<file path="config.mk">
export PLATFORM = asap7
export DESIGN_NAME = hazard_unit_flat
export DESIGN_NICKNAME = d
export VERILOG_FILES = /design/src/rtl/hazard_if.sv /design/src/rtl/hazard_unit.sv /design/src/flat_wrapper.sv
export SDC_FILE = /design/constraint.sdc
export NUM_CORES = 1
export LEC_CHECK = 0
export BUFFER_PORTS_ARGS = -buffer_cell BUFx2_ASAP7_75t_R
export CORE_AREA = 2.5 2.5 16.2 9.6
export CORNER = WC
export DETAILED_ROUTE_END_ITERATION = 10
export DIE_AREA = 0 0 18.7 12.1
export GPL_TIMING_DRIVEN = 0
export PLACE_DENSITY = 0.78
export SYNTH_ARGS = -nofsm -noshare
export SYNTH_HDL_FRONTEND = slang
export SYNTH_SLANG_ARGS = --single-unit
</file>
<file path="constraint.sdc">
# times in ps, capacitances in fF
create_clock -name clk -period 1010 [get_ports clk]
set_input_delay 0 -clock clk [delete_from_list [all_inputs] [get_ports clk]]
set_output_delay 0 -clock clk [all_outputs]
set_load 2 [all_outputs]
</file>
<file path="src/rtl/hazard_if.sv">
// Bundle between the pipeline control path and hazard_unit: stage instructions,
// branch/memory status in, stall/flush controls and the stall counter out.
interface hazard_if #(
  parameter int XLEN = 32,
  parameter int CNTW = 32
);
  logic            taken_branch;
  logic            mem_busy;
  logic [XLEN-1:0] if_id_instr;
  logic [XLEN-1:0] id_ex_instr;
  logic [XLEN-1:0] ex_mem_instr;
  logic [XLEN-1:0] mem_wb_instr;
  logic            stall_if;
  logic            stall_id;
  logic            stall_ex;
  logic            stall_mem;
  logic            flush_id;
  logic            flush_ex;
  logic [CNTW-1:0] stall_cycles;

  modport master (
    output taken_branch, mem_busy, if_id_instr, id_ex_instr, ex_mem_instr, mem_wb_instr,
    input  stall_if, stall_id, stall_ex, stall_mem, flush_id, flush_ex, stall_cycles
  );

  modport slave (
    input  taken_branch, mem_busy, if_id_instr, id_ex_instr, ex_mem_instr, mem_wb_instr,
    output stall_if, stall_id, stall_ex, stall_mem, flush_id, flush_ex, stall_cycles
  );
endinterface

</file>
<file path="src/rtl/hazard_unit.sv">
// Pipeline hazard unit: load-use bubbles, branch flush, memory freeze, stall counter.
// Define HAZARD_FWD_EN when forwarding exists; otherwise every RAW match also stalls.
module hazard_unit #(
  parameter int XLEN     = 32,
  parameter int LOAD_LAT = 1,
  parameter int CNTW     = 32
) (
  input logic     clk,
  input logic     rst,
  hazard_if.slave hz
);
  localparam int CW = $clog2(LOAD_LAT + 1);

  localparam logic [6:0] OPC_LOAD   = 7'b0000011;
  localparam logic [6:0] OPC_OPIMM  = 7'b0010011;
  localparam logic [6:0] OPC_AUIPC  = 7'b0010111;
  localparam logic [6:0] OPC_STORE  = 7'b0100011;
  localparam logic [6:0] OPC_OP     = 7'b0110011;
  localparam logic [6:0] OPC_LUI    = 7'b0110111;
  localparam logic [6:0] OPC_BRANCH = 7'b1100011;
  localparam logic [6:0] OPC_JALR   = 7'b1100111;
  localparam logic [6:0] OPC_JAL    = 7'b1101111;

  typedef enum logic {RUN, LU_STALL} state_t;

  state_t          state_q, state_d;
  logic [CW-1:0]   cnt_q, cnt_d;
  logic [CNTW-1:0] stall_cycles_q, stall_cycles_d;
  logic            load_use;
  logic            raw_stall;
  logic            stall_front;
  logic            stall_back;
  logic            flush_id_o;
  logic            flush_ex_o;

  function automatic logic reads_rs1(input logic [XLEN-1:0] instr);
    case (instr[6:0])
      OPC_OP, OPC_OPIMM, OPC_LOAD, OPC_STORE, OPC_BRANCH, OPC_JALR: reads_rs1 = 1'b1;
      default:                                                      reads_rs1 = 1'b0;
    endcase
  endfunction

  function automatic logic reads_rs2(input logic [XLEN-1:0] instr);
    case (instr[6:0])
      OPC_OP, OPC_STORE, OPC_BRANCH: reads_rs2 = 1'b1;
      default:                       reads_rs2 = 1'b0;
    endcase
  endfunction

  function automatic logic writes_rd(input logic [XLEN-1:0] instr);
    case (instr[6:0])
      OPC_OP, OPC_OPIMM, OPC_LOAD, OPC_LUI, OPC_AUIPC, OPC_JAL, OPC_JALR: writes_rd = 1'b1;
      default:                                                            writes_rd = 1'b0;
    endcase
  endfunction

  // x0 never matches, and register fields an opcode does not use are ignored
  function automatic logic raw_match(input logic [XLEN-1:0] cons, input logic [XLEN-1:0] prod);
    logic [4:0] rd;
    rd = prod[11:7];
    raw_match = writes_rd(prod) && (rd != 5'd0) &&
                ((reads_rs1(cons) && (cons[19:15] == rd)) ||
                 (reads_rs2(cons) && (cons[24:20] == rd)));
  endfunction

  always_comb begin
    load_use = (hz.id_ex_instr[6:0] == OPC_LOAD) && raw_match(hz.if_id_instr, hz.id_ex_instr);
  end

`ifdef HAZARD_FWD_EN
  assign raw_stall = 1'b0;
`else
  assign raw_stall = raw_match(hz.if_id_instr, hz.id_ex_instr) |
                     raw_match(hz.if_id_instr, hz.ex_mem_instr) |
                     raw_match(hz.if_id_instr, hz.mem_wb_instr);
`endif

  always_ff @(posedge clk) begin
    if (!rst) begin
      state_q        <= RUN;
      cnt_q          <= '0;
      stall_cycles_q <= '0;
    end else begin
      state_q        <= state_d;
      cnt_q          <= cnt_d;
      stall_cycles_q <= stall_cycles_d;
    end
  end

  // The hazard cycle itself is the first bubble, so LU_STALL covers LOAD_LAT-1 more
  always_comb begin
    state_d = state_q;
    cnt_d   = cnt_q;
    if (hz.mem_busy) begin
      state_d = state_q;
      cnt_d   = cnt_q;
    end else if (hz.taken_branch) begin
      state_d = RUN;
      cnt_d   = '0;
    end else if (state_q == LU_STALL) begin
      cnt_d = cnt_q - CW'(1);
      if (cnt_q == CW'(1)) state_d = RUN;
    end else if (load_use && (LOAD_LAT > 1)) begin
      state_d = LU_STALL;
      cnt_d   = CW'(LOAD_LAT - 1);
    end
  end

  always_comb begin
    stall_front = 1'b0;
    stall_back  = 1'b0;
    flush_id_o  = 1'b0;
    flush_ex_o  = 1'b0;
    if (!rst) begin
      stall_front = 1'b0;
    end else if (hz.mem_busy) begin
      stall_front = 1'b1;
      stall_back  = 1'b1;
    end else if (hz.taken_branch) begin
      flush_id_o = 1'b1;
      flush_ex_o = 1'b1;
    end else if ((state_q == LU_STALL) || load_use || raw_stall) begin
      stall_front = 1'b1;
      flush_ex_o  = 1'b1;
    end
  end

  always_comb begin
    stall_cycles_d = stall_cycles_q;
    if (stall_front && (stall_cycles_q != '1)) stall_cycles_d = stall_cycles_q + CNTW'(1);
  end

  assign hz.stall_if     = stall_front;
  assign hz.stall_id     = stall_front;
  assign hz.stall_ex     = stall_back;
  assign hz.stall_mem    = stall_back;
  assign hz.flush_id     = flush_id_o;
  assign hz.flush_ex     = flush_ex_o;
  assign hz.stall_cycles = stall_cycles_q;
endmodule

</file>
<file path="src/flat_wrapper.sv">
// flat-port wrapper written by rule: the top's interface ports become plain ports
module hazard_unit_flat 
#(
  parameter int XLEN     = 32,
  parameter int LOAD_LAT = 1,
  parameter int CNTW     = 32
)
  (clk, rst, hz_taken_branch, hz_mem_busy, hz_if_id_instr, hz_id_ex_instr, hz_ex_mem_instr, hz_mem_wb_instr, hz_stall_if, hz_stall_id, hz_stall_ex, hz_stall_mem, hz_flush_id, hz_flush_ex, hz_stall_cycles);
  hazard_if #(.XLEN(XLEN), .CNTW(CNTW)) hz_i ();
  input logic clk;
  input logic rst;
  input wire logic [$bits(hz_i.taken_branch)-1:0] hz_taken_branch;
  input wire logic [$bits(hz_i.mem_busy)-1:0] hz_mem_busy;
  input wire logic [$bits(hz_i.if_id_instr)-1:0] hz_if_id_instr;
  input wire logic [$bits(hz_i.id_ex_instr)-1:0] hz_id_ex_instr;
  input wire logic [$bits(hz_i.ex_mem_instr)-1:0] hz_ex_mem_instr;
  input wire logic [$bits(hz_i.mem_wb_instr)-1:0] hz_mem_wb_instr;
  output wire logic [$bits(hz_i.stall_if)-1:0] hz_stall_if;
  output wire logic [$bits(hz_i.stall_id)-1:0] hz_stall_id;
  output wire logic [$bits(hz_i.stall_ex)-1:0] hz_stall_ex;
  output wire logic [$bits(hz_i.stall_mem)-1:0] hz_stall_mem;
  output wire logic [$bits(hz_i.flush_id)-1:0] hz_flush_id;
  output wire logic [$bits(hz_i.flush_ex)-1:0] hz_flush_ex;
  output wire logic [$bits(hz_i.stall_cycles)-1:0] hz_stall_cycles;
  assign hz_i.taken_branch = hz_taken_branch;
  assign hz_i.mem_busy = hz_mem_busy;
  assign hz_i.if_id_instr = hz_if_id_instr;
  assign hz_i.id_ex_instr = hz_id_ex_instr;
  assign hz_i.ex_mem_instr = hz_ex_mem_instr;
  assign hz_i.mem_wb_instr = hz_mem_wb_instr;
  assign hz_stall_if = hz_i.stall_if;
  assign hz_stall_id = hz_i.stall_id;
  assign hz_stall_ex = hz_i.stall_ex;
  assign hz_stall_mem = hz_i.stall_mem;
  assign hz_flush_id = hz_i.flush_id;
  assign hz_flush_ex = hz_i.flush_ex;
  assign hz_stall_cycles = hz_i.stall_cycles;
  hazard_unit #(.XLEN(XLEN), .LOAD_LAT(LOAD_LAT), .CNTW(CNTW)) u_core (.clk(clk), .rst(rst), .hz(hz_i));
endmodule
</file>
==> results of run 1 <==
metal layers:
layer	GRT usage, %	up-vias	wire length, microns
M7	0	-	0
M6	0	0	0
M5	1.95	0	60
M4	3.68	53	135
M3	9.33	170	411
M2	8.74	1527	326
M1	-	1248	-
sequential cells by signal, summed over array words and instances, names as in the netlist:
register,cells
u_core.cnt_q,1
u_core.state_q,1
u_core.hz.stall_cycles,32
report_power, final:
part | switching [mW] | internal (mW)
Combinational | 0.00583 | 0.00808
Clock | 0.0104 | 0.00872
Sequential | 0.000130 | 0.0314
metrics by stage:
stage,utilization [%],power (mW),cells,hold WS [ps],worst slack (ps)
after floorplan,-,0.0416,302,27.5,381
after global routing,50.0,0.0670,456,26.9,319
after detailed placement,49.0,0.0472,446,63.7,338
after global placement,49.0,0.0470,446,64.3,343
final,50.0,0.0651,456,22.3,336
after CTS,50.0,0.0655,456,20.4,339
critical path: stages (launching register included):
cell and delay (ps):
DFFHQNx1 118, OR4x1 69, BUFx3 40, OR4x1 83, OR2x2 46, BUFx6f 31
NOR2x2 22, AND2x4 34, AO221x2 50, BUFx12f 34, BUFx2 49, OA211x2 49
BUFx2 26
kinds of logic (layout without fill, tap and decap cells):
family                    Yosys count  in the layout  share of synthesized area, %
AOI/OAI and AO/OA                  70             70                          22.3
xor gates and xnor gates           31             31                          13.5
and+or+nand+nor                    95             95                          24.8
DFF                                34             34                          26.9
buffers and inverters              72            176                          12.5
area by class of cell:
class / instances / area share [%]
plain buffers: 28 / 5.82
clock buffers: 6 / 1.36
clock inverters: 1 / 0.158
inverters: 44 / 4.17
multi-input cells: 196 / 48.5
flip-flops and latches: 34 / 21.5
well taps: 50 / 3.16
repair buffers: 97 / 15.3
worst min-delay path by stage:
stage / startpoint / to / slack, ps / depth (start not counted)
finish: rst / u_core.hz.stall_cycles[2] / 22 / 4
global placement: hz_mem_busy / u_core.state_q / 64 / 3
detailed placement: hz_mem_busy / u_core.state_q / 64 / 3
floorplan: hz_taken_branch / hz_flush_id / 27 / 1
global route: rst / u_core.hz.stall_cycles[2] / 27 / 4
CTS: rst / u_core.hz.stall_cycles[2] / 20 / 4
cell usage in the layout (no fill, tap or decap), drive strengths merged, types with 8 or more instances in the layout:
master | synthesis | final
XNOR2 | 31 | 31
OR2 | 9 | 9
AND3 | 14 | 14
OAI21 | 25 | 25
AND4 | 12 | 12
DFFHQN | 34 | 34
OA211 | 16 | 16
BUF | 28 | 131
AO21 | 8 | 8
OR3 | 18 | 18
OR4 | 10 | 10
INV | 44 | 45
repair_timing:
action                    in CTS  in global routing
hold buffers                   3                  0
hold endpoints to repair       2                  0
gates resized for setup        0                  0
==> impl_metrics.yaml, run 1 <==
status:
  status: "finished clean"
setup_path:
  critPathLaunchType: "flop"
  worstPathArrival_ps: 735
  reg2reg_depth: 12
  cp_max_fo: 10
  crit_start: "u_core.hz.stall_cycles[0]"
  critPathCapture: "u_core.hz.stall_cycles[21]"
  path_class: "reg2reg"
  cp-end-kind: "flop"
  timing.rr.start: "u_core.hz.stall_cycles[0]"
  worst_ep_required_time_ps: 1071
  rr_endpoint: "u_core.hz.stall_cycles[21]"
  r2r_slack_ps: 336
cts:
  clock-root-buffer: "BUFx4"
  cts_setup_buffers: 0
  clock_latency_ps: 78
  cts_tree: "done"
  cts.htree.levels: 2
  clk_pin_slew_ps: 32
  clock_sinks: 34
  clockBufferDepth: 2
  numCtsBuffers: 5
floorplan:
  die_w_microns: 18.7
  core_sq_um: 92.2
  num_rows: 25
  die-area_sq_um: 226
  start_util_pct: 40.0
  die_h_microns: 12.1
  io-pin-count: 170
synth:
  synth_commonest_cells: "44 x INVx1, 34 x DFFHQNx1, 31 x XNOR2x2"
  syn_nets: 434
  avgSynthCellArea_sq_um: 0.122
  yosysMostFrequentCell: "INVx1"
  ys.warnings.count: 1
  ys_ff_latch: 34
  synth-main-ff-cell: "DFFHQNx1"
  ys_types: 34
  synthTopCellsByArea: "DFFHQNx1 27%, XNOR2x2 13%, OAI21x1 7.9%, INVx1 5.2%, OA211x2 5.1%"
  ys_seq_area_share_pct: 26.9
  syn_area_sq_um: 36.9
  synthCells: 302
  async_flop_share_pct: 0
  synth_top_area_share_pct: 26.9
  synth.largest_area_cell: "DFFHQNx1"
power:
  power.leakage_nw: 639
  power_density_nw_per_um2: 1410
  peakVddDrop_uv: 674
placement:
  place_area_sq_um: 45.2
  port_buffers: 94
  dp_hpwl_microns: 808
  gp_congestion: 0.522
final_layout:
  layout-drive-gt1-share_pct: 50.7
  ff_latch_area_sq_um: 9.91
  nFillCells: 482
  syn_to_final_growth_pct: 25.0
  fin_area_sq_um: 46.1
  multiInputGateArea_sq_um: 22.4
  nNetsFinal: 538
  diodes: 0
route:
  drtAntennaViolNets: 0
  dr.first_iter.drc_count: 61
  first_pass_iters: 3
  wl_microns: 934
  avgViaCountPerCell: 6.57
  wl_per_cell_microns: 2.05
  drc: 0
  vias: 2998
timing:
  rsz0062_at_grt: "no"
  setup_violations: 0
  fin_tns_setup_ps: 0
  finalClockSkew_ps: 4.86
  maxSlewViolCount: 0
  maxSlewHeadroom_pct: 51.3
  hold_viol_final: 0
  max_slew.worst_pin.slew_ps: 156
  fin_crit_sh_pct: 66.7
  clock.fmax_mhz: 1480
  period_minus_slack_ps: 674
job:
  maxCapViolations: 0
grt:
  globalRouteOverflowTotal: 0
  grt_pass1_wl_microns: 1420
  grt_usage_pct: 4.83
  grt_max_degree: 11
  grt_pass1_vias: 2873
min_path:
  min_path_type: "in2reg"
(Power assumes the default switching activity.)
==> inputs of run 2 (changes only) <==
ABC_AREA = 1   (was default)
CORE_AREA = 2.5 2.5 18.6 10.8   (was 2.5 2.5 16.2 9.6)
DIE_AREA = 0 0 21.1 13.3   (was 0 0 18.7 12.1)
PLACE_DENSITY = 0.73   (was 0.78)
clock period = 665 ps   (was 1010 ps; I/O delays follow)
==> run 2 against run 1 <==
Sequential power rose by 59%. Global-route usage rose by 0.50 points. First-iteration DRC count fell by 25%. Critical endpoint is now u_core.hz.stall_cycles[24]. Largest power group unchanged.
==> impl_metrics.yaml, run 2 <==
grt:
  globalRouteOverflowTotal: 0
  busiest_layer: "M2"
  grt_pass1_wl_microns: 1920
  grt_pass1_vias: 3666
  grt_use_m3_pct: 9.43
  grt_usage_pct: 5.33
  grt_use_m4_pct: 2.86
  use_m2_pct: 11.8
  grt_max_degree: 11
job:
  maxCapViolations: 0
cts:
  clk_pin_slew_ps: 32
  clock-root-buffer: "BUFx4"
  clock_latency_ps: 81
  cts_tree: "done"
  cts.htree.levels: 2
  clockBufferDepth: 2
  clock_sinks: 34
  cts-resized-gates: 0
  numCtsBuffers: 5
synth:
  synthCells: 429
  ys_ff_latch: 34
  synth_top_area_share_pct: 19.4
  syn_area_sq_um: 51.0
  synthTopCellsByArea: "DFFHQNx1 19%, XOR2x2 13%, NOR2x1 11%, OAI21x1 8.7%, NAND2x1 8.6%"
  avgSynthCellArea_sq_um: 0.119
  synth_commonest_cells: "64 x INVx1, 63 x NOR2x1, 50 x NAND2x1"
  ys_seq_area_share_pct: 19.4
  synth.largest_area_cell: "DFFHQNx1"
  ys_types: 28
  async_flop_share_pct: 0
  ys.warnings.count: 1
  syn_nets: 561
  synth-main-ff-cell: "DFFHQNx1"
  yosysMostFrequentCell: "INVx1"
floorplan:
  die_w_microns: 21.1
  io-pin-count: 170
  die_h_microns: 13.3
  die-area_sq_um: 281
  num_rows: 30
  core_sq_um: 130
  start_util_pct: 39.3
route:
  wl_microns: 1250
  drtAntennaViolNets: 0
  drc: 0
  wl_per_cell_microns: 2.11
  vias: 3812
  dr.first_iter.drc_count: 46
  first_pass_iters: 4
  avgViaCountPerCell: 6.44
timing:
  hold_viol_final: 0
  setup_ws_ps: 80.2
  fin_hold_ws_ps: 3.11
  fin_crit_sh_pct: 87.9
  period_minus_slack_ps: 585
  fin_tns_setup_ps: 0
  setup_violations: 0
  rsz0062_at_grt: "no"
  finalClockSkew_ps: 5.17
  clock.fmax_mhz: 1710
  maxSlewHeadroom_pct: 47.9
  max_slew.worst_pin.slew_ps: 167
  maxSlewViolCount: 0
final_layout:
  syn_to_final_growth_pct: 18.8
  final_common_cell: "BUFx2"
  diodes: 0
  layout-drive-gt1-share_pct: 39.3
  final_cell_mix: "106 x BUFx2, 64 x INVx1, 63 x NOR2x1, 50 x NAND2x1, 41 x XOR2x2"
  final_cells: 592
  largest_reg_flops: 32
  nNetsFinal: 663
  post-route-util_pct: 46.7
  fin_area_sq_um: 60.6
  ff_latch_area_sq_um: 9.91
  multiInputGateArea_sq_um: 37.1
  nFillCells: 660
setup_path:
  cp-end-kind: "flop"
  path_cells: "NOR2x2 -> NAND2x2 -> NOR2x2 -> NAND3x2 -> NOR3x2 -> NAND3x2 -> NOR2x2 -> AOI21x1 -> BUFx6f -> NOR2x1 -> NOR2x2"
  worstPathArrival_ps: 646
  crit_top_cell: "NOR2x2"
  max_stage_delay_ps: 110
  critPathLaunchType: "flop"
  path_class: "reg2reg"
  slowest_stage: "DFFHQNx1"
  worst_ep_required_time_ps: 726
  cp_max_fo: 10
placement:
  gp_congestion: 0.561
  place_inst: 583
  pre_cts_slack_ps: 79.5
  place_area_sq_um: 59.6
  port_buffers: 94
  dp_hpwl_microns: 1090
power:
  power.leakage_nw: 697
  peakVddDrop_uv: 897
  finalPower_uw: 128
  power_density_nw_per_um2: 2110
min_path:
  min_path_type: "in2reg"
status:
  status: "finished clean"
## run 2: cell types whose count changed in the layout (fill, tap and decap cells not counted), moves of 13 or more
cell     before  now
INVx1        44   64
XNOR2x2      31   16
AOI21x1       6   30
NOR2x1        6   63
OAI21x1      25   38
OA211x2      16    3
NAND2x1       6   50
XOR2x2        0   41
OR3x1        17    1
## run 2: logic make-up after synthesis
group / share of synthesized area, %
simple gates: 36.1
buf+inv: 7.94
flops: 19.4
compound gates: 18.6
xor+xnor: 17.9
## run 2: path summary, 6_finish.rpt
path / from / to / slack, ps / cells after the start
setup / recovery: u_core.hz.stall_cycles[0] / u_core.hz.stall_cycles[24] / 80 / 11
hold / removal: hz_mem_busy / u_core.state_q / 3 / 3
setup reg to reg: u_core.hz.stall_cycles[0] / u_core.hz.stall_cycles[24] / 80 / 11
hold reg to reg: u_core.hz.stall_cycles[30] / u_core.hz.stall_cycles[30] / 103 / 3
## run 2: repair_timing
| action | CTS | global route |
|---|---|---|
| hold endpoints to repair | 5 | 0 |
| setup buffers | 0 | 0 |
| hold buffers | 1 | 0 |
## run 2: layer usage
metal,wire length (microns),share of wire [%],vias up
M1,-,-,1538
M3,520,42,197
M2,502,40,1995
M6,0,0,0
M4,143,11,80
M7,0,0,-
M5,82,6.6,2
## run 2: final cells by class
class | instances | share of cell area (%)
Buffer | 14 | 2.07
Inverter | 64 | 4.62
Clock buffer | 8 | 1.49
Multi-Input combinational cell | 317 | 61.2
Tap cell | 60 | 2.89
Timing Repair Buffer | 95 | 11.4
Sequential cell | 34 | 16.4
## run 2: power breakdown
group	switching, mW	leakage (nW)	total (mW)	internal [mW]
Combinational	0.0225	594	0.0423	0.0192
Clock	0.0166	15.3	0.0354	0.0188
Sequential	0.00114	88.6	0.0504	0.0492
## run 2: critical path: cells and delay by family (launching register included)
family | cells | cell delay (ps)
simple gates | 9 | 346
flops | 1 | 110
compound gates | 1 | 52
buf+inv | 1 | 50
==> inputs of run 3 (changes only) <==
CORE_AREA = 2.5 2.5 16.9 10   (was 2.5 2.5 18.6 10.8)
DIE_AREA = 0 0 19.4 12.5   (was 0 0 21.1 13.3)
PLACE_DENSITY = 0.87   (was 0.73)
==> run 3 against run 2 <==
Worst setup slack better by 2.5 ps. Maximum frequency grew 0.43%. Sequential cell count unchanged. Critical path type unchanged. Largest cell class unchanged.
==> impl_metrics.yaml, run 3 (synthesis gave the netlist of run 2 again) <==
cts:
  clock-root-buffer: "BUFx4"
  cts_tree: "done"
  cts_setup_buffers: 0
  clock_sinks: 34
  numCtsBuffers: 5
  clockBufferDepth: 2
  cts.htree.levels: 2
  cts-resized-gates: 0
  clock_latency_ps: 79
  clk_pin_slew_ps: 31
setup_path:
  max_stage_delay_ps: 109
  slowest_stage: "DFFHQNx1"
  path_cells: "NOR2x2 -> NAND2x2 -> NOR2x2 -> NAND3x2 -> NOR3x2 -> NAND3x2 -> NOR2x2 -> AOI21x1 -> BUFx6f -> NOR2x1 -> NOR2x2"
  cp_max_fo: 10
  path_class: "reg2reg"
  worst_ep_required_time_ps: 725
  cp-end-kind: "flop"
  critPathLaunchType: "flop"
  crit_top_cell: "NOR2x2"
  worstPathArrival_ps: 642
placement:
  port_buffers: 94
  dp_hpwl_microns: 1040
  gp_congestion: 0.571
timing:
  finalClockSkew_ps: 4.26
  rsz0062_at_grt: "no"
  max_slew.worst_pin.slew_ps: 165
  fin_crit_sh_pct: 87.6
  maxSlewViolCount: 0
  hold_viol_final: 0
  maxSlewHeadroom_pct: 48.4
  period_minus_slack_ps: 582
  fin_tns_setup_ps: 0
  setup_violations: 0
  clock.fmax_mhz: 1720
power:
  power.leakage_nw: 692
  peakVddDrop_uv: 838
  power_density_nw_per_um2: 2010
route:
  drtAntennaViolNets: 0
  avgViaCountPerCell: 6.54
  wl_per_cell_microns: 2.01
  drc: 0
  first_pass_iters: 2
  wl_microns: 1180
  dr.first_iter.drc_count: 38
  vias: 3817
floorplan:
  die_w_microns: 19.4
  start_util_pct: 48.9
  core_sq_um: 104
  die-area_sq_um: 243
  io-pin-count: 170
  num_rows: 27
  die_h_microns: 12.5
grt:
  grt_usage_pct: 5.91
  globalRouteOverflowTotal: 0
  grt_pass1_vias: 3602
  grt_max_degree: 11
  grt_pass1_wl_microns: 1830
final_layout:
  syn_to_final_growth_pct: 17.9
  nFillCells: 523
  multiInputGateArea_sq_um: 37.1
  final_common_cell: "BUFx2"
  diodes: 0
  post-route-util_pct: 57.7
  final_cell_mix: "105 x BUFx2, 64 x INVx1, 63 x NOR2x1, 50 x NAND2x1, 41 x XOR2x2"
  largest_reg_flops: 32
  ff_latch_area_sq_um: 9.91
  layout-drive-gt1-share_pct: 39.1
  nNetsFinal: 663
min_path:
  min_path_type: "in2reg"
status:
  status: "finished clean"
job:
  maxCapViolations: 0
## run 3: area by class of cell
class / instances / share of cell area, %
multi-input cells: 317 / 61.6
plain buffers: 14 / 2.08
well taps: 54 / 2.62
flip-flops and latches: 34 / 16.5
repair buffers: 95 / 11.5
inverters: 64 / 4.65
clock buffers: 6 / 1.04
## run 3: per-layer routing
metal  routed length [microns]  global-route usage (%)
M2                         442                    12.7
M3                         496                    10.9
M4                         134                    2.83
M5                         102                    2.40
M6                           0                       0
M7                           0                       0
## run 3: worst paths after layout
kind / startpoint / slack, ps / depth (start not counted) / end
max reg2reg: u_core.hz.stall_cycles[0] / 83 / 11 / u_core.hz.stall_cycles[4]
min: hz_mem_busy / 4 / 3 / u_core.state_q
min reg2reg: u_core.hz.stall_cycles[30] / 104 / 3 / u_core.hz.stall_cycles[30]
max: u_core.hz.stall_cycles[0] / 83 / 11 / u_core.hz.stall_cycles[4]
## run 3: critical path: cells and delay by family (launching register included)
kind | cells | cell delay, ps
buffers and inverters | 1 | 50
AOI/OAI and AO/OA | 1 | 52
and+or+nand+nor | 9 | 345
DFF | 1 | 109
## run 3: metrics by stage
step	power [mW]	cells	hold slack (ps)	area [sq um]	setup slack, ps
finish	0.121	584	4.34	60.2	82.7
global route	0.125	584	0.508	60.2	55.6
floorplan	0.0826	429	27.5	51.0	129
CTS	0.121	584	2.15	60.2	84.2
detailed placement	0.0944	577	88.5	59.5	84.4
global placement	0.0937	577	87.2	59.5	90.8
## run 3: repair_timing
item                       CTS  global route
hold endpoints to repair     1             0
setup endpoints to repair    0             0
hold buffers                 1             0
## run 3: where the power goes
part | leakage (nW) | total [mW] | internal (mW) | switching [mW]
registers | 88.6 | 0.0505 | 0.0492 | 0.00114
logic | 594 | 0.0422 | 0.0192 | 0.0223
clock network | 10.1 | 0.0281 | 0.0128 | 0.0153
total | 692 | 0.121 | 0.0812 | 0.0388
